This run uses the ASAP7 PDK with modified .lib files. The gates' delay, capacitance and power values were changed, so the results differ from those of the original ASAP7. The other PDK files (.lef, .gds, wire RC) are unchanged.

[src/rtl/riscv_multicycle_ctrl_if.sv]
// Memory handshake: the controller raises mem_req (and mem_write for stores) and holds them
// steady; the access completes on the first rising edge where mem_req and mem_ready are both high.
interface riscv_multicycle_ctrl_if;
  logic mem_req;
  logic mem_write;
  logic mem_ready;

  modport master (output mem_req, output mem_write, input mem_ready);
  modport slave  (input mem_req, input mem_write, output mem_ready);
endinterface

[src/rtl/riscv_multicycle_ctrl.sv]
// Multicycle RV32I control FSM: sequences fetch/decode/execute over a shared ALU and a unified
// memory port, raising illegal-instruction and bus-timeout traps and counting retired instructions.
module riscv_multicycle_ctrl #(
  parameter bit MEM_WAIT    = 1'b1,
  parameter int MEM_TIMEOUT = 16,
  parameter int CNT_W       = 32
) (
  input  logic                    clk,
  input  logic                    reset,
  riscv_multicycle_ctrl_if.master bus,
  input  logic [6:0]              opcode,
  input  logic [2:0]              funct3,
  input  logic [6:0]              funct7,
  input  logic                    zero,
  output logic                    adr_src,
  output logic                    ir_write,
  output logic                    pc_write,
  output logic                    pc_src,
  output logic                    reg_write,
  output logic [1:0]              result_src,
  output logic [1:0]              alu_src_a,
  output logic [1:0]              alu_src_b,
  output logic [2:0]              imm_src,
  output logic [4:0]              alu_control,
  output logic                    trap,
  output logic [1:0]              trap_cause,
  output logic [CNT_W-1:0]        instret,
  output logic [3:0]              state_dbg
);
  typedef enum logic [3:0] {
    S_FETCH    = 4'd0,
    S_DECODE   = 4'd1,
    S_MEMADR   = 4'd2,
    S_MEMREAD  = 4'd3,
    S_MEMWB    = 4'd4,
    S_MEMWRITE = 4'd5,
    S_EXECR    = 4'd6,
    S_EXECI    = 4'd7,
    S_ALUWB    = 4'd8,
    S_BRANCH   = 4'd9,
    S_JAL      = 4'd10,
    S_JALR     = 4'd11,
    S_LUI      = 4'd12,
    S_AUIPC    = 4'd13,
    S_TRAP     = 4'd14
  } state_t;

  localparam logic [6:0] OP_LOAD   = 7'b0000011;
  localparam logic [6:0] OP_STORE  = 7'b0100011;
  localparam logic [6:0] OP_R      = 7'b0110011;
  localparam logic [6:0] OP_I      = 7'b0010011;
  localparam logic [6:0] OP_BRANCH = 7'b1100011;
  localparam logic [6:0] OP_JAL    = 7'b1101111;
  localparam logic [6:0] OP_JALR   = 7'b1100111;
  localparam logic [6:0] OP_LUI    = 7'b0110111;
  localparam logic [6:0] OP_AUIPC  = 7'b0010111;

  localparam logic [6:0] F7_BASE = 7'b0000000;
  localparam logic [6:0] F7_ALT  = 7'b0100000;

  localparam logic [4:0] ALU_ADD  = 5'b00000;
  localparam logic [4:0] ALU_SUB  = 5'b00001;
  localparam logic [4:0] ALU_AND  = 5'b00010;
  localparam logic [4:0] ALU_OR   = 5'b00011;
  localparam logic [4:0] ALU_XOR  = 5'b00100;
  localparam logic [4:0] ALU_SLL  = 5'b00101;
  localparam logic [4:0] ALU_SRL  = 5'b00110;
  localparam logic [4:0] ALU_SRA  = 5'b00111;
  localparam logic [4:0] ALU_SLTU = 5'b01000;
  localparam logic [4:0] ALU_SLT  = 5'b01001;
  localparam logic [4:0] ALU_SLLI = 5'b01010;
  localparam logic [4:0] ALU_SRLI = 5'b01011;
  localparam logic [4:0] ALU_SRAI = 5'b01100;
  localparam logic [4:0] ALU_BNE  = 5'b01101;
  localparam logic [4:0] ALU_BLT  = 5'b01110;
  localparam logic [4:0] ALU_BGE  = 5'b01111;
  localparam logic [4:0] ALU_LUI  = 5'b10000;

  localparam logic [2:0] IMM_I = 3'b000;
  localparam logic [2:0] IMM_S = 3'b001;
  localparam logic [2:0] IMM_B = 3'b010;
  localparam logic [2:0] IMM_J = 3'b011;
  localparam logic [2:0] IMM_U = 3'b100;

  localparam logic [1:0] CAUSE_ILLEGAL = 2'b01;
  localparam logic [1:0] CAUSE_TIMEOUT = 2'b10;

  localparam int WAIT_W = (MEM_TIMEOUT > 0) ? $clog2(MEM_TIMEOUT + 1) : 1;
  localparam logic [WAIT_W-1:0] WAIT_LAST = (MEM_TIMEOUT > 0) ? WAIT_W'(MEM_TIMEOUT - 1) : '0;

  state_t            state, state_next;
  logic [WAIT_W-1:0] wait_cnt;
  logic [1:0]        cause_q;
  logic [CNT_W-1:0]  instret_q;
  logic              legal, mem_done, mem_state, timeout_hit;
  logic              trap_set;
  logic [1:0]        trap_code;
  logic              mem_req, mem_write;

  function automatic logic [4:0] r_alu(input logic [2:0] f3, input logic alt);
    case (f3)
      3'b000:  return alt ? ALU_SUB : ALU_ADD;
      3'b001:  return ALU_SLL;
      3'b010:  return ALU_SLT;
      3'b011:  return ALU_SLTU;
      3'b100:  return ALU_XOR;
      3'b101:  return alt ? ALU_SRA : ALU_SRL;
      3'b110:  return ALU_OR;
      default: return ALU_AND;
    endcase
  endfunction

  function automatic logic [4:0] i_alu(input logic [2:0] f3, input logic alt);
    case (f3)
      3'b000:  return ALU_ADD;
      3'b001:  return ALU_SLLI;
      3'b010:  return ALU_SLT;
      3'b011:  return ALU_SLTU;
      3'b100:  return ALU_XOR;
      3'b101:  return alt ? ALU_SRAI : ALU_SRLI;
      3'b110:  return ALU_OR;
      default: return ALU_AND;
    endcase
  endfunction

  // The ALU turns every branch condition into "zero = 1 means taken"; beq uses plain SUB.
  function automatic logic [4:0] br_alu(input logic [2:0] f3);
    case (f3)
      3'b000:         return ALU_SUB;
      3'b001:         return ALU_BNE;
      3'b100, 3'b110: return ALU_BLT;
      default:        return ALU_BGE;
    endcase
  endfunction

  always_comb begin
    legal = 1'b0;
    case (opcode)
      OP_LOAD:   legal = (funct3 != 3'b011) && (funct3 != 3'b110) && (funct3 != 3'b111);
      OP_STORE:  legal = (funct3 == 3'b000) || (funct3 == 3'b001) || (funct3 == 3'b010);
      OP_R:      legal = (funct7 == F7_BASE) ||
                         ((funct7 == F7_ALT) && ((funct3 == 3'b000) || (funct3 == 3'b101)));
      OP_I: begin
        if (funct3 == 3'b001)      legal = (funct7 == F7_BASE);
        else if (funct3 == 3'b101) legal = (funct7 == F7_BASE) || (funct7 == F7_ALT);
        else                       legal = 1'b1;
      end
      OP_BRANCH: legal = (funct3 != 3'b010) && (funct3 != 3'b011);
      OP_JALR:   legal = (funct3 == 3'b000);
      OP_JAL, OP_LUI, OP_AUIPC: legal = 1'b1;
      default:   legal = 1'b0;
    endcase
  end

  assign mem_done    = MEM_WAIT ? bus.mem_ready : 1'b1;
  assign mem_state   = (state == S_FETCH) || (state == S_MEMREAD) || (state == S_MEMWRITE);
  // A completing access in the last allowed cycle beats the timeout.
  assign timeout_hit = (MEM_TIMEOUT != 0) && mem_state && !mem_done && (wait_cnt == WAIT_LAST);

  always_comb begin
    state_next  = state;
    mem_req     = 1'b0;
    mem_write   = 1'b0;
    adr_src     = 1'b0;
    ir_write    = 1'b0;
    pc_write    = 1'b0;
    pc_src      = 1'b0;
    reg_write   = 1'b0;
    result_src  = 2'b00;
    alu_src_a   = 2'b00;
    alu_src_b   = 2'b00;
    imm_src     = IMM_I;
    alu_control = ALU_ADD;
    trap        = 1'b0;
    trap_set    = 1'b0;
    trap_code   = 2'b00;
    if (reset) begin
      state_next = S_FETCH;
    end else begin
      case (state)
        S_FETCH: begin
          mem_req    = 1'b1;
          alu_src_b  = 2'b10;
          result_src = 2'b10;
          if (mem_done) begin
            ir_write   = 1'b1;
            pc_write   = 1'b1;
            state_next = S_DECODE;
          end
        end
        S_DECODE: begin
          alu_src_a = 2'b01;
          alu_src_b = 2'b01;
          imm_src   = (opcode == OP_JAL) ? IMM_J : IMM_B;
          if (!legal) begin
            state_next = S_TRAP;
            trap_set   = 1'b1;
            trap_code  = CAUSE_ILLEGAL;
          end else begin
            case (opcode)
              OP_LOAD, OP_STORE: state_next = S_MEMADR;
              OP_R:              state_next = S_EXECR;
              OP_I:              state_next = S_EXECI;
              OP_BRANCH:         state_next = S_BRANCH;
              OP_JAL:            state_next = S_JAL;
              OP_JALR:           state_next = S_JALR;
              OP_LUI:            state_next = S_LUI;
              default:           state_next = S_AUIPC;
            endcase
          end
        end
        S_MEMADR: begin
          alu_src_a  = 2'b10;
          alu_src_b  = 2'b01;
          imm_src    = (opcode == OP_STORE) ? IMM_S : IMM_I;
          state_next = (opcode == OP_STORE) ? S_MEMWRITE : S_MEMREAD;
        end
        S_MEMREAD: begin
          mem_req = 1'b1;
          adr_src = 1'b1;
          if (mem_done) state_next = S_MEMWB;
        end
        S_MEMWB: begin
          result_src = 2'b01;
          reg_write  = 1'b1;
          state_next = S_FETCH;
        end
        S_MEMWRITE: begin
          mem_req   = 1'b1;
          mem_write = 1'b1;
          adr_src   = 1'b1;
          if (mem_done) state_next = S_FETCH;
        end
        S_EXECR: begin
          alu_src_a   = 2'b10;
          alu_control = r_alu(funct3, funct7[5]);
          state_next  = S_ALUWB;
        end
        S_EXECI: begin
          alu_src_a   = 2'b10;
          alu_src_b   = 2'b01;
          alu_control = i_alu(funct3, funct7[5]);
          state_next  = S_ALUWB;
        end
        S_ALUWB: begin
          reg_write  = 1'b1;
          state_next = S_FETCH;
        end
        S_BRANCH: begin
          alu_src_a   = 2'b10;
          alu_control = br_alu(funct3);
          pc_write    = zero;
          state_next  = S_FETCH;
        end
        S_JALR: begin
          alu_src_a  = 2'b10;
          alu_src_b  = 2'b01;
          state_next = S_JAL;
        end
        // JAL redirects the PC and leaves OldPC+4 in ALUOut for ALUWB to write back.
        S_JAL: begin
          alu_src_a  = 2'b01;
          alu_src_b  = 2'b10;
          pc_write   = 1'b1;
          state_next = S_ALUWB;
        end
        S_LUI: begin
          alu_src_b   = 2'b01;
          imm_src     = IMM_U;
          alu_control = ALU_LUI;
          state_next  = S_ALUWB;
        end
        S_AUIPC: begin
          alu_src_a  = 2'b01;
          alu_src_b  = 2'b01;
          imm_src    = IMM_U;
          state_next = S_ALUWB;
        end
        S_TRAP: begin
          trap       = 1'b1;
          pc_src     = 1'b1;
          pc_write   = 1'b1;
          state_next = S_FETCH;
        end
        default: state_next = S_FETCH;
      endcase
      if (timeout_hit) begin
        state_next = S_TRAP;
        trap_set   = 1'b1;
        trap_code  = CAUSE_TIMEOUT;
      end
    end
  end

  always_ff @(posedge clk) begin
    if (reset) begin
      state     <= S_FETCH;
      wait_cnt  <= '0;
      cause_q   <= 2'b00;
      instret_q <= '0;
    end else begin
      state <= state_next;
      if (state_next != state)           wait_cnt <= '0;
      else if (mem_state && !mem_done)   wait_cnt <= wait_cnt + WAIT_W'(1);
      if (trap_set) cause_q <= trap_code;
      // Trap returns refetch without retiring anything.
      if ((state_next == S_FETCH) && (state != S_FETCH) && (state != S_TRAP))
        instret_q <= instret_q + CNT_W'(1);
    end
  end

  assign bus.mem_req   = mem_req;
  assign bus.mem_write = mem_write;
  assign trap_cause    = cause_q;
  assign instret       = instret_q;
  assign state_dbg     = state;
endmodule

[src/flat_wrapper.sv]
// flat-port wrapper written by rule: the top's interface ports become plain ports
module riscv_multicycle_ctrl_flat 
#(
  parameter bit MEM_WAIT    = 1'b1,
  parameter int MEM_TIMEOUT = 16,
  parameter int CNT_W       = 32
)
  (clk, reset, opcode, funct3, funct7, zero, adr_src, ir_write, pc_write, pc_src, reg_write, result_src, alu_src_a, alu_src_b, imm_src, alu_control, trap, trap_cause, instret, state_dbg, bus_mem_req, bus_mem_write, bus_mem_ready);
  riscv_multicycle_ctrl_if bus_i ();
  input  logic clk;
  input  logic reset;
  input  logic [6:0] opcode;
  input  logic [2:0] funct3;
  input  logic [6:0] funct7;
  input  logic zero;
  output logic adr_src;
  output logic ir_write;
  output logic pc_write;
  output logic pc_src;
  output logic reg_write;
  output logic [1:0] result_src;
  output logic [1:0] alu_src_a;
  output logic [1:0] alu_src_b;
  output logic [2:0] imm_src;
  output logic [4:0] alu_control;
  output logic trap;
  output logic [1:0] trap_cause;
  output logic [CNT_W-1:0] instret;
  output logic [3:0] state_dbg;
  output wire logic [$bits(bus_i.mem_req)-1:0] bus_mem_req;
  output wire logic [$bits(bus_i.mem_write)-1:0] bus_mem_write;
  input wire logic [$bits(bus_i.mem_ready)-1:0] bus_mem_ready;
  assign bus_mem_req = bus_i.mem_req;
  assign bus_mem_write = bus_i.mem_write;
  assign bus_i.mem_ready = bus_mem_ready;
  riscv_multicycle_ctrl #(.MEM_WAIT(MEM_WAIT), .MEM_TIMEOUT(MEM_TIMEOUT), .CNT_W(CNT_W)) u_core (.clk(clk), .reset(reset), .bus(bus_i), .opcode(opcode), .funct3(funct3), .funct7(funct7), .zero(zero), .adr_src(adr_src), .ir_write(ir_write), .pc_write(pc_write), .pc_src(pc_src), .reg_write(reg_write), .result_src(result_src), .alu_src_a(alu_src_a), .alu_src_b(alu_src_b), .imm_src(imm_src), .alu_control(alu_control), .trap(trap), .trap_cause(trap_cause), .instret(instret), .state_dbg(state_dbg));
endmodule
[config.mk]
export PLATFORM = asap7
export DESIGN_NAME = riscv_multicycle_ctrl_flat
export DESIGN_NICKNAME = d
export VERILOG_FILES = /design/src/rtl/riscv_multicycle_ctrl_if.sv /design/src/rtl/riscv_multicycle_ctrl.sv /design/src/flat_wrapper.sv
export SDC_FILE = /design/constraint.sdc
export NUM_CORES = 1
export LEC_CHECK = 0
export ABC_AREA = 1
export BUFFER_PORTS_ARGS = -buffer_cell BUFx2_ASAP7_75t_R
export CAP_MARGIN = 20
export CELL_PAD_IN_SITES_DETAIL_PLACEMENT = 1
export CELL_PAD_IN_SITES_GLOBAL_PLACEMENT = 1
export CORE_MARGIN = 1.5
export CORE_UTILIZATION = 36
export CORNER = TC
export CTS_CLUSTER_SIZE = 25
export DETAILED_ROUTE_END_ITERATION = 10
export GPL_TIMING_DRIVEN = 0
export PLACE_DENSITY = 0.73
export SLEW_MARGIN = 20
export SYNTH_ARGS = -nofsm -noshare
export SYNTH_HDL_FRONTEND = slang
export SYNTH_SLANG_ARGS = --single-unit
export TC_NLDM_LIB_FILES = /design/modified/asap7sc7p5t_AO_RVT_TT_nldm_211120.lib /design/modified/asap7sc7p5t_INVBUF_RVT_TT_nldm_220122.lib /design/modified/asap7sc7p5t_OA_RVT_TT_nldm_211120.lib /design/modified/asap7sc7p5t_SIMPLE_RVT_TT_nldm_211120.lib /design/modified/asap7sc7p5t_SEQ_RVT_TT_nldm_220123.lib
[constraint.sdc]
# times in ps, capacitances in fF
create_clock -name clk -period 750 [get_ports clk]
set_clock_uncertainty 5 [all_clocks]
set_input_delay 187.5 -clock clk [delete_from_list [all_inputs] [get_ports clk]]
set_output_delay 187.5 -clock clk [all_outputs]
set_load 5 [all_outputs]
[asap7_excerpts/config.mk]
# Some lines of asap7/config.mk
# The design's config.mk overrides what is set with ?=.
export DONT_USE_CELLS          = *x1p*_ASAP7* *xp*_ASAP7*
export DONT_USE_CELLS          += SDF* ICG*
export PLACE_DENSITY ?= 0.60
export MIN_ROUTING_LAYER       ?= M2
export MIN_CLK_ROUTING_LAYER   ?= M4
export MAX_ROUTING_LAYER       ?= M7
[asap7_excerpts/tech.lef]
# Some lines of asap7/lef/asap7_tech_1x_201209.lef
LAYER M1
  TYPE ROUTING ;
  DIRECTION VERTICAL ;
  PITCH 0.036 ;
  WIDTH 0.018 ;
END M1
LAYER M2
  TYPE ROUTING ;
  DIRECTION HORIZONTAL ;
  WIDTH 0.018 ;
  PITCH 0.045 0.036 ;
END M2
LAYER M3
  TYPE ROUTING ;
  DIRECTION VERTICAL ;
  PITCH 0.036 ;
  WIDTH 0.018 ;
END M3
LAYER M4
  TYPE ROUTING ;
  DIRECTION HORIZONTAL ;
  PITCH 0.048 ;
  WIDTH 0.024 ;
END M4
LAYER M5
  TYPE ROUTING ;
  DIRECTION VERTICAL ;
  PITCH 0.048 ;
  WIDTH 0.024 ;
END M5
LAYER M6
  TYPE ROUTING ;
  DIRECTION HORIZONTAL ;
  PITCH 0.064 ;
  WIDTH 0.032 ;
END M6
LAYER M7
  TYPE ROUTING ;
  DIRECTION VERTICAL ;
  PITCH 0.064 ;
  WIDTH 0.032 ;
  TYPE ROUTING ;
  DIRECTION VERTICAL ;
END M7
# Some lines of asap7/lef/asap7sc7p5t_28_R_1x_220121a.lef
SITE asap7sc7p5t
  CLASS CORE ;
  SIZE 0.054 BY 0.270 ;
END asap7sc7p5t
[asap7_excerpts/setRC.tcl]
# Some lines of asap7/setRC.tcl
# Resistance in kohm and capacitance in fF, per um of wire. Final timing uses extracted values instead.
set_layer_rc -layer M2 -resistance 4.62311E-02 -capacitance 1.84542E-01
set_layer_rc -layer M3 -resistance 3.63251E-02 -capacitance 1.53955E-01
set_layer_rc -layer M4 -resistance 2.03083E-02 -capacitance 1.89434E-01
set_layer_rc -layer M5 -resistance 1.93005E-02 -capacitance 1.71593E-01
set_layer_rc -layer M6 -resistance 1.18619E-02 -capacitance 1.76146E-01
set_layer_rc -layer M7 -resistance 1.25311E-02 -capacitance 1.47030E-01
set_wire_rc -signal -resistance 3.23151E-02 -capacitance 1.73323E-01
set_wire_rc -clock -resistance 5.13971E-02 -capacitance 1.44549E-01
[asap7_excerpts/modified/cells.lib]
/* modified .lib (not the original values) */
/* Excerpt of the modified library that the flow read. Cells: for some kinds of gate, the type with
   the most instances after synthesis of run 1. It also covers part of the worst setup path after
   layout of run 1. Delay tables are given for some arcs of that path, cut to the rows and columns
   near its slews and loads. Where several tables fit an arc's edges, the slowest sets its delay;
   tables that set no delay on this path are left out. The other tables are samples, cut to their
   first index points. All files have the units and conditions of the first. Everything else is left
   out. */
/* /design/modified/asap7sc7p5t_AO_RVT_TT_nldm_211120.lib (modified) */
library (asap7sc7p5t_AO_RVT_TT_nldm_211120) {
  delay_model : table_lookup;
  capacitive_load_unit (1,ff);
  leakage_power_unit : "1pW";
  time_unit : "1ps";
  voltage_unit : "1V";
  input_threshold_pct_fall : 50;
  input_threshold_pct_rise : 50;
  nom_voltage : 0.7;
  output_threshold_pct_fall : 50;
  output_threshold_pct_rise : 50;
  slew_lower_threshold_pct_fall : 10;
  slew_lower_threshold_pct_rise : 10;
  slew_upper_threshold_pct_fall : 90;
  slew_upper_threshold_pct_rise : 90;
  lu_table_template (delay_template_7x7_x1) {
    variable_1 : input_net_transition;
    variable_2 : total_output_net_capacitance;
  }
  cell (AO21x1_ASAP7_75t_R) {
    area : 0.08748;
    pin (Y) {
      direction : output;
      function : "(A1 * A2) + (B)";
      max_capacitance : 46.08;
      timing () {
        related_pin : "B";
        timing_sense : positive_unate;
        timing_type : combinational;
        when : "(!A1 * A2)";
        cell_fall (delay_template_7x7_x1) {
          index_1 ("5, 10");
          index_2 ("0.72, 1.44");
          values ( \
            "17.8966, 20.5206", \
            "18.9702, 21.5945" \
          );
        }
      }
    }
    pin (A1) {
      direction : input;
      capacitance : 0.706152;
    }
    pin (A2) {
      direction : input;
      capacitance : 0.723925;
    }
    pin (B) {
      direction : input;
      capacitance : 0.724836;
    }
  }
  cell (AOI21x1_ASAP7_75t_R) {
    area : 0.11664;
    leakage_power () {
      value : 187.899;
    }
    pin (Y) {
      direction : output;
      function : "(!A1 * !B) + (!A2 * !B)";
      max_capacitance : 23.04;
    }
    pin (A1) {
      direction : input;
      capacitance : 1.4129;
    }
    pin (A2) {
      direction : input;
      capacitance : 1.22338;
    }
    pin (B) {
      direction : input;
      capacitance : 1.44065;
    }
  }
}
/* /design/modified/asap7sc7p5t_INVBUF_RVT_TT_nldm_220122.lib (modified) */
library (asap7sc7p5t_INVBUF_RVT_TT_nldm_211120) {
  lu_table_template (delay_template_7x7_x1) {
    variable_1 : input_net_transition;
    variable_2 : total_output_net_capacitance;
  }
  cell (BUFx2_ASAP7_75t_R) {
    area : 0.0729;
    leakage_power () {
      value : 125.512;
    }
    pin (Y) {
      direction : output;
      function : "A";
      max_capacitance : 92.16;
      timing () {
        related_pin : "A";
        timing_sense : positive_unate;
        timing_type : combinational;
        cell_fall (delay_template_7x7_x1) {
          index_1 ("5, 10, 20");
          index_2 ("1.44, 2.88, 5.76, 11.52, 23.04");
          values ( \
            "14.2211, 16.5686, 20.621, 28.0732, 42.5761", \
            "15.5188, 17.883, 21.9358, 29.3884, 43.918", \
            "18.3524, 20.6507, 24.6519, 32.1831, 46.7054" \
          );
        }
      }
    }
    pin (A) {
      direction : input;
      capacitance : 0.758676;
    }
  }
  cell (INVx1_ASAP7_75t_R) {
    area : 0.04374;
    leakage_power () {
      value : 44.5082;
    }
    pin (Y) {
      direction : output;
      function : "!A";
      max_capacitance : 46.08;
    }
    pin (A) {
      direction : input;
      capacitance : 0.725316;
    }
  }
  cell (INVx2_ASAP7_75t_R) {
    area : 0.05832;
    pin (Y) {
      direction : output;
      function : "!A";
      max_capacitance : 92.16;
      timing () {
        related_pin : "A";
        timing_sense : negative_unate;
        timing_type : combinational;
        cell_rise (delay_template_7x7_x1) {
          index_1 ("10, 20");
          index_2 ("2.88, 5.76");
          values ( \
            "8.50242, 12.875", \
            "11.2626, 15.7932" \
          );
        }
      }
    }
    pin (A) {
      direction : input;
      capacitance : 1.39559;
    }
  }
}
/* /design/modified/asap7sc7p5t_OA_RVT_TT_nldm_211120.lib (modified) */
library (asap7sc7p5t_OA_RVT_TT_nldm_211120) {
  lu_table_template (delay_template_7x7_x1) {
    variable_1 : input_net_transition;
    variable_2 : total_output_net_capacitance;
  }
  cell (OA21x2_ASAP7_75t_R) {
    area : 0.10206;
    leakage_power () {
      value : 172.487;
    }
    pin (Y) {
      direction : output;
      function : "(A1 * B) + (A2 * B)";
      max_capacitance : 92.16;
      timing () {
        related_pin : "A1";
        timing_sense : positive_unate;
        timing_type : combinational;
        cell_rise (delay_template_7x7_x1) {
          index_1 ("5, 10, 20");
          index_2 ("1.44, 2.88, 5.76");
          values ( \
            "23.7694, 27.9254, 35.1386", \
            "25.4833, 29.6364, 36.8407", \
            "29.2137, 33.3037, 40.5207" \
          );
        }
      }
    }
    pin (A1) {
      direction : input;
      capacitance : 0.687808;
    }
    pin (A2) {
      direction : input;
      capacitance : 0.725265;
    }
    pin (B) {
      direction : input;
      capacitance : 0.710091;
    }
  }
}
/* /design/modified/asap7sc7p5t_SIMPLE_RVT_TT_nldm_211120.lib (modified) */
library (asap7sc7p5t_SIMPLE_RVT_TT_nldm_211120) {
  lu_table_template (delay_template_7x7_x1) {
    variable_1 : input_net_transition;
    variable_2 : total_output_net_capacitance;
  }
  power_lut_template (power_template_7x7_x1) {
    variable_1 : input_transition_time;
    variable_2 : total_output_net_capacitance;
  }
  cell (AND2x2_ASAP7_75t_R) {
    area : 0.08748;
    leakage_power () {
      value : 199.215;
    }
    pin (Y) {
      direction : output;
      function : "(A * B)";
      max_capacitance : 92.16;
      timing () {
        related_pin : "B";
        timing_sense : positive_unate;
        timing_type : combinational;
        cell_fall (delay_template_7x7_x1) {
          index_1 ("5, 10, 20, 40");
          index_2 ("1.44, 2.88, 5.76");
          values ( \
            "17.6771, 20.555, 25.482", \
            "19.249, 22.1428, 27.0672", \
            "22.6664, 25.5414, 30.4794", \
            "28.6743, 31.6491, 36.5718" \
          );
        }
      }
    }
    pin (A) {
      direction : input;
      capacitance : 0.589658;
    }
    pin (B) {
      direction : input;
      capacitance : 0.642113;
    }
  }
  cell (NAND2x1_ASAP7_75t_R) {
    area : 0.08748;
    leakage_power () {
      value : 86.6737;
    }
    pin (Y) {
      direction : output;
      function : "(!A) + (!B)";
      max_capacitance : 46.08;
      timing () {
        related_pin : "B";
        timing_sense : negative_unate;
        timing_type : combinational;
        cell_rise (delay_template_7x7_x1) {
          index_1 ("20, 40, 80");
          index_2 ("1.44, 2.88, 5.76");
          values ( \
            "11.7459, 15.856, 23.9053", \
            "15.7586, 20.9203, 29.2713", \
            "21.4875, 28.4802, 39.1178" \
          );
        }
      }
      internal_power () {
        related_pin : "B";
        rise_power (power_template_7x7_x1) {
          index_1 ("5, 10");
          index_2 ("0.72, 1.44, 2.88");
          values ( \
            "0.358706, 0.372975, 0.384532", \
            "0.344594, 0.355774, 0.368705" \
          );
        }
      }
    }
    pin (A) {
      direction : input;
      capacitance : 1.41596;
    }
    pin (B) {
      direction : input;
      capacitance : 1.41617;
    }
  }
  cell (NOR2x1_ASAP7_75t_R) {
    area : 0.08748;
    leakage_power () {
      value : 120.632;
    }
    pin (Y) {
      direction : output;
      function : "(!A * !B)";
      max_capacitance : 46.08;
    }
    pin (A) {
      direction : input;
      capacitance : 1.06144;
    }
    pin (B) {
      direction : input;
      capacitance : 1.07821;
    }
  }
  cell (NOR2x2_ASAP7_75t_R) {
    area : 0.1458;
    pin (Y) {
      direction : output;
      function : "(!A * !B)";
      max_capacitance : 92.16;
      timing () {
        related_pin : "B";
        timing_sense : negative_unate;
        timing_type : combinational;
        cell_fall (delay_template_7x7_x1) {
          index_1 ("10, 20");
          index_2 ("2.88, 5.76");
          values ( \
            "11.397, 16.1704", \
            "14.6461, 19.6163" \
          );
        }
      }
    }
    pin (A) {
      direction : input;
      capacitance : 2.04664;
    }
    pin (B) {
      direction : input;
      capacitance : 2.17388;
    }
  }
  cell (OR3x1_ASAP7_75t_R) {
    area : 0.08748;
    leakage_power () {
      value : 140.277;
    }
    pin (Y) {
      direction : output;
      function : "(A) + (B) + (C)";
      max_capacitance : 46.08;
      timing () {
        related_pin : "A";
        timing_sense : positive_unate;
        timing_type : combinational;
        cell_rise (delay_template_7x7_x1) {
          index_1 ("5, 10, 20");
          index_2 ("0.72, 1.44, 2.88");
          values ( \
            "11.7081, 14.4012, 19.519", \
            "13.1828, 15.8707, 20.9966", \
            "15.7128, 18.4072, 23.5388" \
          );
        }
      }
    }
    pin (A) {
      direction : input;
      capacitance : 0.615169;
    }
    pin (B) {
      direction : input;
      capacitance : 0.575184;
    }
    pin (C) {
      direction : input;
      capacitance : 0.575482;
    }
  }
  cell (XOR2x2_ASAP7_75t_R) {
    area : 0.16038;
    leakage_power () {
      value : 222.544;
    }
    pin (Y) {
      direction : output;
      function : "(A * !B) + (!A * B)";
      max_capacitance : 92.16;
      timing () {
        related_pin : "A";
        timing_sense : positive_unate;
        timing_type : combinational;
        when : "!B";
        cell_rise (delay_template_7x7_x1) {
          index_1 ("5, 10, 20");
          index_2 ("1.44, 2.88, 5.76");
          values ( \
            "22.1734, 25.9339, 32.3788", \
            "23.3346, 27.0925, 33.5373", \
            "25.4876, 29.2281, 35.6504" \
          );
        }
      }
      internal_power () {
        related_pin : "B";
        when : "!A";
        rise_power (power_template_7x7_x1) {
          index_1 ("5, 10");
          index_2 ("1.44, 2.88");
          values ( \
            "0.217865, 0.224678", \
            "0.214782, 0.221971" \
          );
        }
      }
    }
    pin (A) {
      direction : input;
      capacitance : 0.911629;
    }
    pin (B) {
      direction : input;
      capacitance : 0.962311;
    }
  }
}
/* /design/modified/asap7sc7p5t_SEQ_RVT_TT_nldm_220123.lib (modified) */
library (asap7sc7p5t_SEQ_RVT_TT_nldm_220123) {
  lu_table_template (delay_template_7x7) {
    variable_1 : input_net_transition;
    variable_2 : total_output_net_capacitance;
  }
  power_lut_template (passive_power_template_7x1) {
    variable_1 : input_transition_time;
  }
  cell (DFFHQNx1_ASAP7_75t_R) {
    area : 0.2916;
    leakage_power () {
      value : 268.792;
    }
    pin (QN) {
      direction : output;
      function : "IQN";
      max_capacitance : 46.08;
      timing () {
        related_pin : "CLK";
        timing_sense : non_unate;
        timing_type : rising_edge;
        cell_rise (delay_template_7x7) {
          index_1 ("5, 10, 20");
          index_2 ("0.72, 1.44, 2.88");
          values ( \
            "52.043, 57.4519, 66.2613", \
            "53.9585, 59.3736, 68.1849", \
            "57.5753, 62.9918, 71.8021" \
          );
        }
      }
    }
    pin (CLK) {
      direction : input;
      capacitance : 0.640894;
      internal_power () {
        when : "(!D * !QN)";
        fall_power (passive_power_template_7x1) {
          index_1 ("5, 10, 20");
          values ( \
            "0.745988, 0.741527, 0.733858" \
          );
        }
      }
    }
    pin (D) {
      direction : input;
      capacitance : 0.75441;
    }
    ff (IQN,IQNN) {
      clocked_on : "CLK";
      next_state : "!D";
    }
  }
}
# results with the modified .lib
After elaboration in Yosys (flattened, before gate mapping)
Index checks and enable logic that the tools add are counted.
{ "totals": {"reg_bits": 43, "output_inout_bits": 60, "romBits": 0, "elab_cells": 130, "latchBits": 0, "mem_count": 0, "ramBits": 0, "input_bits": 21} }
{ "op_classes": {"multipliers": 0, "order_cmp": 0, "n_eq_ne": 37, "muxes": 52, "div_mod_pow": 0, "add_sub_neg": 2, "shift": 0, "bitwise": 0, "n_reduce_logical": 35} }
{ "ops": {"columns": ["op", "count"], "rows": [
  ["5-bit case mux with 7 select lines", 2],
  ["4-bit case mux with 7 select lines", 2],
  ["32-bit by 1-bit adder with 32-bit output, second input constant", 1],
  ["4-bit == test, second input constant", 7],
  ["7-bit by 6-bit == test with 1-bit output, second input constant", 4],
  ["1-bit 2-to-1 mux", 25],
  ["4-bit 2-to-1 mux", 6],
  ["7-bit == test, second input constant", 3],
  ["5-bit case mux with 4 select lines", 1],
  ["4-bit by 3-bit == test with 1-bit output, second input constant", 4],
  ["2-bit OR reduction", 8],
  ["7-bit by 5-bit == test with 1-bit output, second input constant", 2],
  ["2-bit case mux with 2 select lines", 3],
  ["4-bit case mux with 3 select lines", 1],
  ["2-bit 2-to-1 mux", 5],
  ["5-bit OR reduction", 2],
  ["3-bit == test, second input constant", 3],
  ["3-bit 2-to-1 mux", 3],
  ["3-bit case mux with 3 select lines", 1],
  ["3-bit OR reduction", 3],
  ["4-bit by 2-bit == test with 1-bit output, second input constant", 2],
  ["1-bit logical AND", 8],
  ["4-bit logical NOT", 2],
  ["7-bit by 2-bit == test with 1-bit output, second input constant", 1],
  ["18 further kinds", 27]
]} }

Logic depth before layout (Yosys ltp)
Gate-level depths: netlist of run 1.
{ "depth": {"word_depth": 12, "ltp_mapped": 19, "mapped_depth_nobuf": 18} }

Least setup slack after synthesis of run 1
OpenSTA, ideal clock, no wires.
{ "synth_timing": {"path_type": "input -> output", "from": "input port funct3[0]", "to": "output port alu_control[0]", "path_buffers": 1, "setup_slack_ps": 231.5, "required_time_ps": 557.5, "cell_stages": 8, "t_arrival_ps": 326.0, "path_cell_list": "BUFx12f > INVx6 > NOR2x2 > NAND2x2 > NAND2x2 > AO221x1 > AO32x1 > OA21x2"} }
{ "synth_via": {"elab_chain_cells": 5, "elab_cells_between_ends": 13, "cone_classes": "eq/ne: 6; mux: 5; reduce/logical: 2"} }
{ "synth_rtl": {"columns": ["element", "line", "source"], "rows": [
  ["start, declared", "flat_wrapper.sv:13", "input logic [2:0] funct3;"],
  ["3-bit == test", "riscv_multicycle_ctrl.sv:101, riscv_multicycle_ctrl.sv:114, riscv_multicycle_ctrl.sv:128", null],
  ["2-bit OR reduction", "riscv_multicycle_ctrl.sv:128", "case (f3)"],
  ["4-bit case mux with 3 select lines", "riscv_multicycle_ctrl.sv:128", null],
  ["5-bit case mux with 4 select lines *", "riscv_multicycle_ctrl.sv:180", "case (state)"],
  ["5-bit 2-to-1 mux *", "riscv_multicycle_ctrl.sv:177", "if (reset) begin"],
  ["end, declared", "flat_wrapper.sv:25", "output logic [4:0] alu_control;"]
]} }
Every way passes the cells marked *; elsewhere a longest branch is shown, timed or not.

Worst setup path after layout of run 1
{ "layout_timing": {"from": "input port opcode[5]", "to": "output port imm_src[0]"} }
{ "layout_via": {"elab_chain_cells": 4, "elab_cells_between_ends": 6, "cone_classes": "eq/ne: 2; mux: 4"} }
{ "layout_rtl": {"columns": ["element", "line", "source"], "rows": [
  ["start, declared", "flat_wrapper.sv:12", "input logic [6:0] opcode;"],
  ["7-bit == test / 7-bit by 6-bit == test with 1-bit output (equally long branches)", "riscv_multicycle_ctrl.sv:194, riscv_multicycle_ctrl.sv:215", null],
  ["1-bit 2-to-1 mux, on equally long branches", "riscv_multicycle_ctrl.sv:194, riscv_multicycle_ctrl.sv:215", null],
  ["3-bit case mux with 3 select lines *", "riscv_multicycle_ctrl.sv:180", null],
  ["3-bit 2-to-1 mux *", "riscv_multicycle_ctrl.sv:177", null],
  ["end, declared", "flat_wrapper.sv:24", "output logic [2:0] imm_src;"]
]} }
Marked as above.

Use of the excerpt's cells after synthesis of run 1
{ "synth_cell_usage": {"columns": ["lib_cell", "count", "area_um2"], "rows": [
  ["NAND2x1", 82, 7.173],
  ["INVx1", 72, 3.149],
  ["AOI21x1", 48, 5.599],
  ["DFFHQNx1", 43, 12.539],
  ["NOR2x1", 37, 3.237],
  ["XOR2x2", 35, 5.613],
  ["AND2x2", 16, 1.400],
  ["AO21x1", 16, 1.400],
  ["INVx2", 13, 0.758],
  ["NOR2x2", 11, 1.604],
  ["OA21x2", 7, 0.714],
  ["OR3x1", 6, 0.525],
  ["BUFx2", 6, 0.437],
  ["types not in the excerpt (23)", 116, 16.388],
  ["all cells", 508, 60.536]
]} }

Cell delays on the worst setup path of the routed design of run 1
With extracted wires. A load is pins plus wire; the timer also models wire resistance, so a delay can differ from the table's value at that load.
{ "layout_path_start": {"path_type": "input -> output", "port_arrival_ps": 187.5} }
{ "layout_path_arcs": {"columns": ["lib_cell", "arc", "edge_in_out", "input_wire_delay_ps", "input_slew_ps", "fanout", "load_fF", "cell_delay_ps", "t_out_ps"], "rows": [
  ["BUFx2", "A->Y", "fall->fall", 0.1, 0.2, 4, 5.88, 19.2, 206.8],
  ["INVx2", "A->Y", "fall->rise", 0.6, 19.6, 2, 2.96, 11.2, 218.5],
  ["NOR2x2", "B->Y", "rise->fall", 0.1, 13.3, 2, 4.43, 14.9, 233.6],
  ["NAND2x1", "B->Y", "fall->rise", 0.3, 24.3, 2, 2.82, 16.6, 250.5],
  ["NOR2x1", "B->Y", "rise->fall", 0.2, 23.0, 3, 2.43, 18.6, 269.3],
  ["AND2x2", "B->Y", "fall->fall", 0.3, 25.5, 1, 0.83, 23.1, 292.7],
  ["AO21x1", "B->Y", "fall->fall", 0.1, 7.5, 1, 0.77, 18.6, 311.3],
  ["AND2x2", "B->Y", "fall->fall", 0.1, 8.7, 1, 0.81, 17.6, 328.9],
  ["BUFx2", "A->Y", "fall->fall", 0.1, 7.7, 1, 5.24, 20.2, 349.2]
]} }
{ "layout_path_end": {"t_arrival_ps": 349.9, "required_time_ps": 557.5, "setup_slack_ps": 207.6} }

# results with the modified .lib
==> results_dict.tcl, run 1 <==
set metrics [dict create \
    status "complete, no violations" \
    grt_pass1_vias 4308 \
    synthCells 508 \
    syn_nets 529 \
    vias 4153 \
    die_h_microns 16.0 \
    synth_common_cells "82 x NAND2x1, 72 x INVx1, 48 x AOI21x1" \
    ys_types 36 \
    r2r-start "u_core.state_dbg[1]" \
    grt_pass1_wl_microns 2150 \
    max_freq_ghz 1.84 \
    core_sq_um 164 \
    setup.worst_path.start_class "input pin" \
    wire_per_inst_microns 1.88 \
    grt_setup_unrepaired "no" \
    slew_violations 0 \
    post-cts-setup-buffers 0 \
    drtIter0Drc 76 \
    syn_avg_cell_area_sq_um 0.119 \
    wl_m3_microns 670 \
    hold_start "u_core.trap_cause[0]" \
    drt.antenna.violating_nets 0 \
    synth_top_area_share_pct 20.7 \
    hpwl_microns 1100 \
    fin_util_pct 42.5 \
    layout-drive-gt1-share_pct 40.2 \
    cts-root-buf "BUFx4" \
    nFillCells 1114 \
    die_x_microns 16.0 \
    synth_area_leaders "DFFHQNx1 21%, NAND2x1 12%, NAND2x2 10%" \
    overflow 0 \
    clkSinkCount 43 \
    synth.most_common_cell "NAND2x1" \
    cts_tree "done" \
    clock_latency_ps 49 \
    r2r_cells 15 \
    m2_length_microns 490 \
    ys_ff_latch 43 \
    final-hold-violation-count 0 \
    yosysWarnings 1 \
    place_congestion 0.554 \
    setup_violations 0 \
    leakage_nw 71.9 \
    postCtsHoldBufs 0 \
    cts_max_level 2 \
    drt-pass1-iter-count 4 \
    setup_tns_ps 0 \
    finalCritPeriodShare_pct 72.3 \
    regToRegSetupSlack_ps 327 \
    syn_to_final_growth_pct 15.0 \
    drc 0 \
    hold_depth 2 \
    ys_seq_area_share_pct 20.7 \
    min_to "u_core.trap_cause[0]" \
    irDropWorstVdd_mv 3.35 \
    required_ps 558 \
    cts-resized-gates 0 \
    viasPerCell 6.05 \
    worst_pin_slew_ps 93.1 \
    io_pins 81 \
    critPathMaxFanout 4 \
    min_period_ps 542 \
    num_antenna_cells 0 \
    initial_utilization_pct 37.0 \
    async_reset_ff_share_pct 0 \
    path_clk_slew_ps 24 \
    endpoint_kind "output pin" \
    row_count 47 \
    crit_arrival_ps 350 \
    groute.usage.overall_pct 6.35 \
    wl_microns 1290 \
    r2r_end "u_core.instret[15]" \
    yosysTopAreaCell "DFFHQNx1" \
    die_area_sq_um 255 \
    final_cell_area_sq_um 69.6 \
    critPathKind "in -> out" \
    slew_headroom_pct 70.9 \
    grt_max_degree 15 \
    cts_max_path_buffers 2 \
    nets 612 \
    dpl-instance-area_sq_um 68.8 \
    cts-buffers-inserted 5 \
    synthesis.area_sq_um 60.5 \
    p_per_area_nw_per_um2 7680 \
    io_buffers 76 \
    ys.flop_type "DFFHQNx1" \
    route.m4.wl_microns 90 \
    hold_class "reg -> reg" \
    cap_violations 0 \
]
report_power, final:
part | total [mW] | internal [mW] | switching (mW)
clock | 0.0498 | 0.0177 | 0.0321
sequential | 0.112 | 0.102 | 0.0106
combinational | 0.373 | 0.123 | 0.250
logic make-up after synthesis:
logic type                Yosys count  share of synthesized area [%]
AOI/OAI and AO/OA                  85                           15.8
xor gates and xnor gates           35                           9.27
buffers and inverters             108                           11.4
DFF                                43                           20.7
and+or+nand+nor                   237                           42.9
layout by cell type (no fill, tap or decap), types with 2 or more instances in the layout:
cell type  synthesis  final
AND2x2            16     16
BUFx4              0      5
OR3x1              6      6
BUFx3              4      4
OR4x1              2      2
NOR2x2            11     11
INVx4              1      2
NOR2x1            37     37
NAND3x1            6      6
XOR2x2            35     35
OA211x2            2      2
INVx2             13     13
NAND2x2           43     43
OA21x2             7      7
BUFx12f            5      5
BUFx2              6     82
AOI21x1           48     48
INVx6              1      2
NAND2x1           82     82
AND3x1            15     15
AO32x1             6      6
INVx3              5      6
NAND3x2            2      2
DFFHQNx1          43     43
AO221x1            2      2
AO21x1            16     16
INVx1             72     72
NOR3x1            11     11
AND5x1             3      3
worst max-delay path: stages:
cell     delay, ps
BUFx2           19
INVx2           11
NOR2x2          15
NAND2x1         17
NOR2x1          19
AND2x2          23
AO21x1          19
AND2x2          18
BUFx2           20
worst max-delay path by stage:
stage	slack (ps)	endpoint	cells after the start	startpoint
after global routing	203	imm_src[0]	9	opcode[5]
after detailed placement	208	imm_src[0]	9	opcode[5]
after floorplan	232	alu_control[0]	8	funct3[0]
final	208	imm_src[0]	9	opcode[5]
after global placement	207	imm_src[0]	9	opcode[5]
after CTS	207	imm_src[0]	9	opcode[5]
registers in the layout, indices dropped and copies added, names as in the netlist:
register           cells
u_core.trap_cause      2
u_core.state_dbg       4
u_core.instret        32
u_core.wait_cnt        5
layout make-up:
type / count / area (sq um) / share of cell area (%)
tap: 94 / 2.74 / 3.94
clock inverter: 3 / 0.277 / 0.398
multi-input combinational: 357 / 41.1 / 59.0
inverter: 92 / 4.48 / 6.43
timing repair buffer: 76 / 5.54 / 7.96
clock buffer: 5 / 0.510 / 0.733
buffer: 16 / 2.42 / 3.48
sequential: 43 / 12.5 / 18.0
per-layer routing:
metal  GRT usage (%)  part of all wire [%]
M4              2.27                   7.0
M6                 0                     0
M7                 0                     0
M3              13.8                    52
M5              1.45                   2.9
M2              13.0                    38
metrics by stage:
step | hold WS (ps) | power, mW | worst slack (ps) | std cells
2_1_floorplan | 63.1 | 0.445 | 232 | 508
4_1_cts | 65.5 | 0.540 | 207 | 686
6_report | 64.7 | 0.535 | 208 | 686
3_3_place_gp | 63.4 | 0.490 | 207 | 678
3_5_place_dp | 65.5 | 0.492 | 208 | 678
5_1_grt | 67.5 | 0.553 | 203 | 686
(Power assumes the default switching activity.)
==> inputs of run 2 (changes only) <==
PLACE_DENSITY = 0.76   (was 0.73)
clock period = 485 ps   (was 750 ps; I/O delays follow)
# results with the modified .lib
==> run 2 against run 1 <==
Net effect: critical path depth decreased by 3; cell count unchanged; power increased by 54%; non-clock buffer count unchanged; die area unchanged.
==> results_dict.tcl, run 2 (synthesized netlist as in run 1, its figures left out) <==
set metrics [dict create \
    status "complete, no violations" \
    core_sq_um 164 \
    row_count 47 \
    required_ps 359 \
    final_cell_mix "82 x BUFx2, 82 x NAND2x1, 73 x INVx1, 48 x AOI21x1" \
    r2r_cells 15 \
    crit_arrival_ps 326 \
    r2r-start "u_core.state_dbg[0]" \
    io_pins 81 \
    endpoint_kind "output pin" \
    die_area_sq_um 255 \
    slew_headroom_pct 70.5 \
    m2_length_microns 503 \
    cts-root-buf "BUFx4" \
    nFillCells 1105 \
    critical_path_buf_inv_count 2 \
    internal_power_mw 0.374 \
    p_per_area_nw_per_um2 11800 \
    p_clk_share_pct 9.0 \
    drc 0 \
    cts-buffers-inserted 5 \
    cap_violations 0 \
    wl_microns 1300 \
    clkSinkCount 43 \
    critPathMaxFanout 7 \
    overflow 0 \
    switching_share_pct 54.7 \
    irDropWorstVdd_mv 4.65 \
    path_cells "INVx2, NOR2x1, AND2x2, AO32x1, OA21x2, BUFx2" \
    largest_reg_flops 32 \
    hold_class "reg -> reg" \
    cts_tree "done" \
    finalCritPeriodShare_pct 93.3 \
    drt.antenna.violating_nets 0 \
    max_freq_ghz 2.21 \
    crit_path_max_incr_delay_ps 93 \
    groute.usage.overall_pct 6.32 \
    drtIter0Drc 53 \
    cp-startpoint "u_core.state_dbg[2]" \
    drt-pass1-iter-count 3 \
    worst_pin_slew_ps 94.3 \
    num_antenna_cells 0 \
    grt_pass1_wl_microns 2130 \
    worstSetupPathDepth 6 \
    seqPwrFrac_pct 21.1 \
    critPathKind "reg -> out" \
    vias 4224 \
    worst_hold_slack_ps 62.7 \
    setup_violations 0 \
    wl_m3_microns 670 \
    layout-drive-gt1-share_pct 40.0 \
    cts-resized-gates 0 \
    postCtsHoldBufs 0 \
    setup.worst_path.start_class "register" \
    cts_max_path_buffers 2 \
    slew_violations 0 \
    syn_to_final_growth_pct 14.9 \
    min_period_ps 452 \
    p_switching_mw 0.450 \
    cpLargestDelayFamily "flip-flops" \
    place_congestion 0.563 \
    hold_start "u_core.trap_cause[0]" \
    grt_pass1_vias 4260 \
    die_x_microns 16.0 \
    wire_per_inst_microns 1.90 \
    hpwl_microns 1100 \
    slowest_stage "DFFHQNx1" \
    grt_setup_unrepaired "no" \
    grt_max_degree 14 \
    initial_utilization_pct 37.0 \
    final-hold-violation-count 0 \
    nets 612 \
    die_h_microns 16.0 \
    leakage_nw 71.8 \
    cts_max_level 2 \
    pwr-share-comb_pct 69.9 \
    route.m4.wl_microns 91 \
    post-cts-setup-buffers 0 \
    hold_depth 2 \
    setup_tns_ps 0 \
    io_buffers 76 \
    viasPerCell 6.16 \
    clock_latency_ps 48 \
    path_clk_slew_ps 25 \
]
-- run 2: cell types whose count changed in the layout (fill, tap and decap cells not counted) --
cell,before,now
INVx1,72,73
INVx3,6,5
INVx4,2,3
INVx6,2,1
-- run 2: path summary, 6_finish.rpt --
check        slack, ps              endpoint
min                 63  u_core.trap_cause[0]
max                 33        alu_control[1]
min reg2reg         63  u_core.trap_cause[0]
max reg2reg         51     u_core.instret[3]
-- run 2: area by class of cell --
class / instances / area, sq um / area share [%]
Inverter: 92 / 4.48 / 6.44
Clock buffer: 5 / 0.510 / 0.734
Tap cell: 94 / 2.74 / 3.94
Multi-Input combinational cell: 357 / 41.1 / 59.1
Timing Repair Buffer: 76 / 5.54 / 7.97
Buffer: 16 / 2.42 / 3.48
Sequential cell: 43 / 12.5 / 18.0
Clock inverter: 3 / 0.219 / 0.314
-- run 2: routing by layer --
metal / share of wire (%) / GRT usage (%)
M7: 0 / 0
M4: 7.0 / 2.05
M6: 0 / 0
M2: 39 / 13.3
M3: 51 / 13.6
M5: 2.8 / 1.43
-- run 2: per-stage QoR --
step           std cells  setup slack (ps)  area, sq um  total power, mW  util (%)
6_report             686              32.6         69.5            0.824      42.5
3_5_place_dp         678              36.5         68.8            0.760      42.0
5_1_grt              686              22.5         69.5            0.849      42.5
3_3_place_gp         678              41.4         68.8            0.756      42.0
4_1_cts              686              32.7         69.5            0.831      42.5
2_1_floorplan        508              79.4         60.5            0.688         -
-- run 2: power by group through the flow --
stage	sequential [mW]	clock, mW	combinational (mW)
final	0.174	0.0739	0.576
after global routing	0.175	0.0785	0.596
after CTS	0.174	0.0753	0.582
after detailed placement	0.180	0	0.580
after global placement	0.180	0	0.576
after floorplan	0.178	0	0.510
-- run 2: worst reg2reg max path, stage delays in order (launching register included) --
cell and delay (ps):
DFFHQNx1 98, NOR2x1 48, NAND2x1 35, NAND3x2 17
NAND3x2 18, NOR3x2 21, NAND3x1 26, NAND2x1 19
INVx1 17, AOI21x1 16, NAND2x2 14, INVx2 9
NAND2x2 15, BUFx3 32, NAND2x1 17, AOI21x1 13
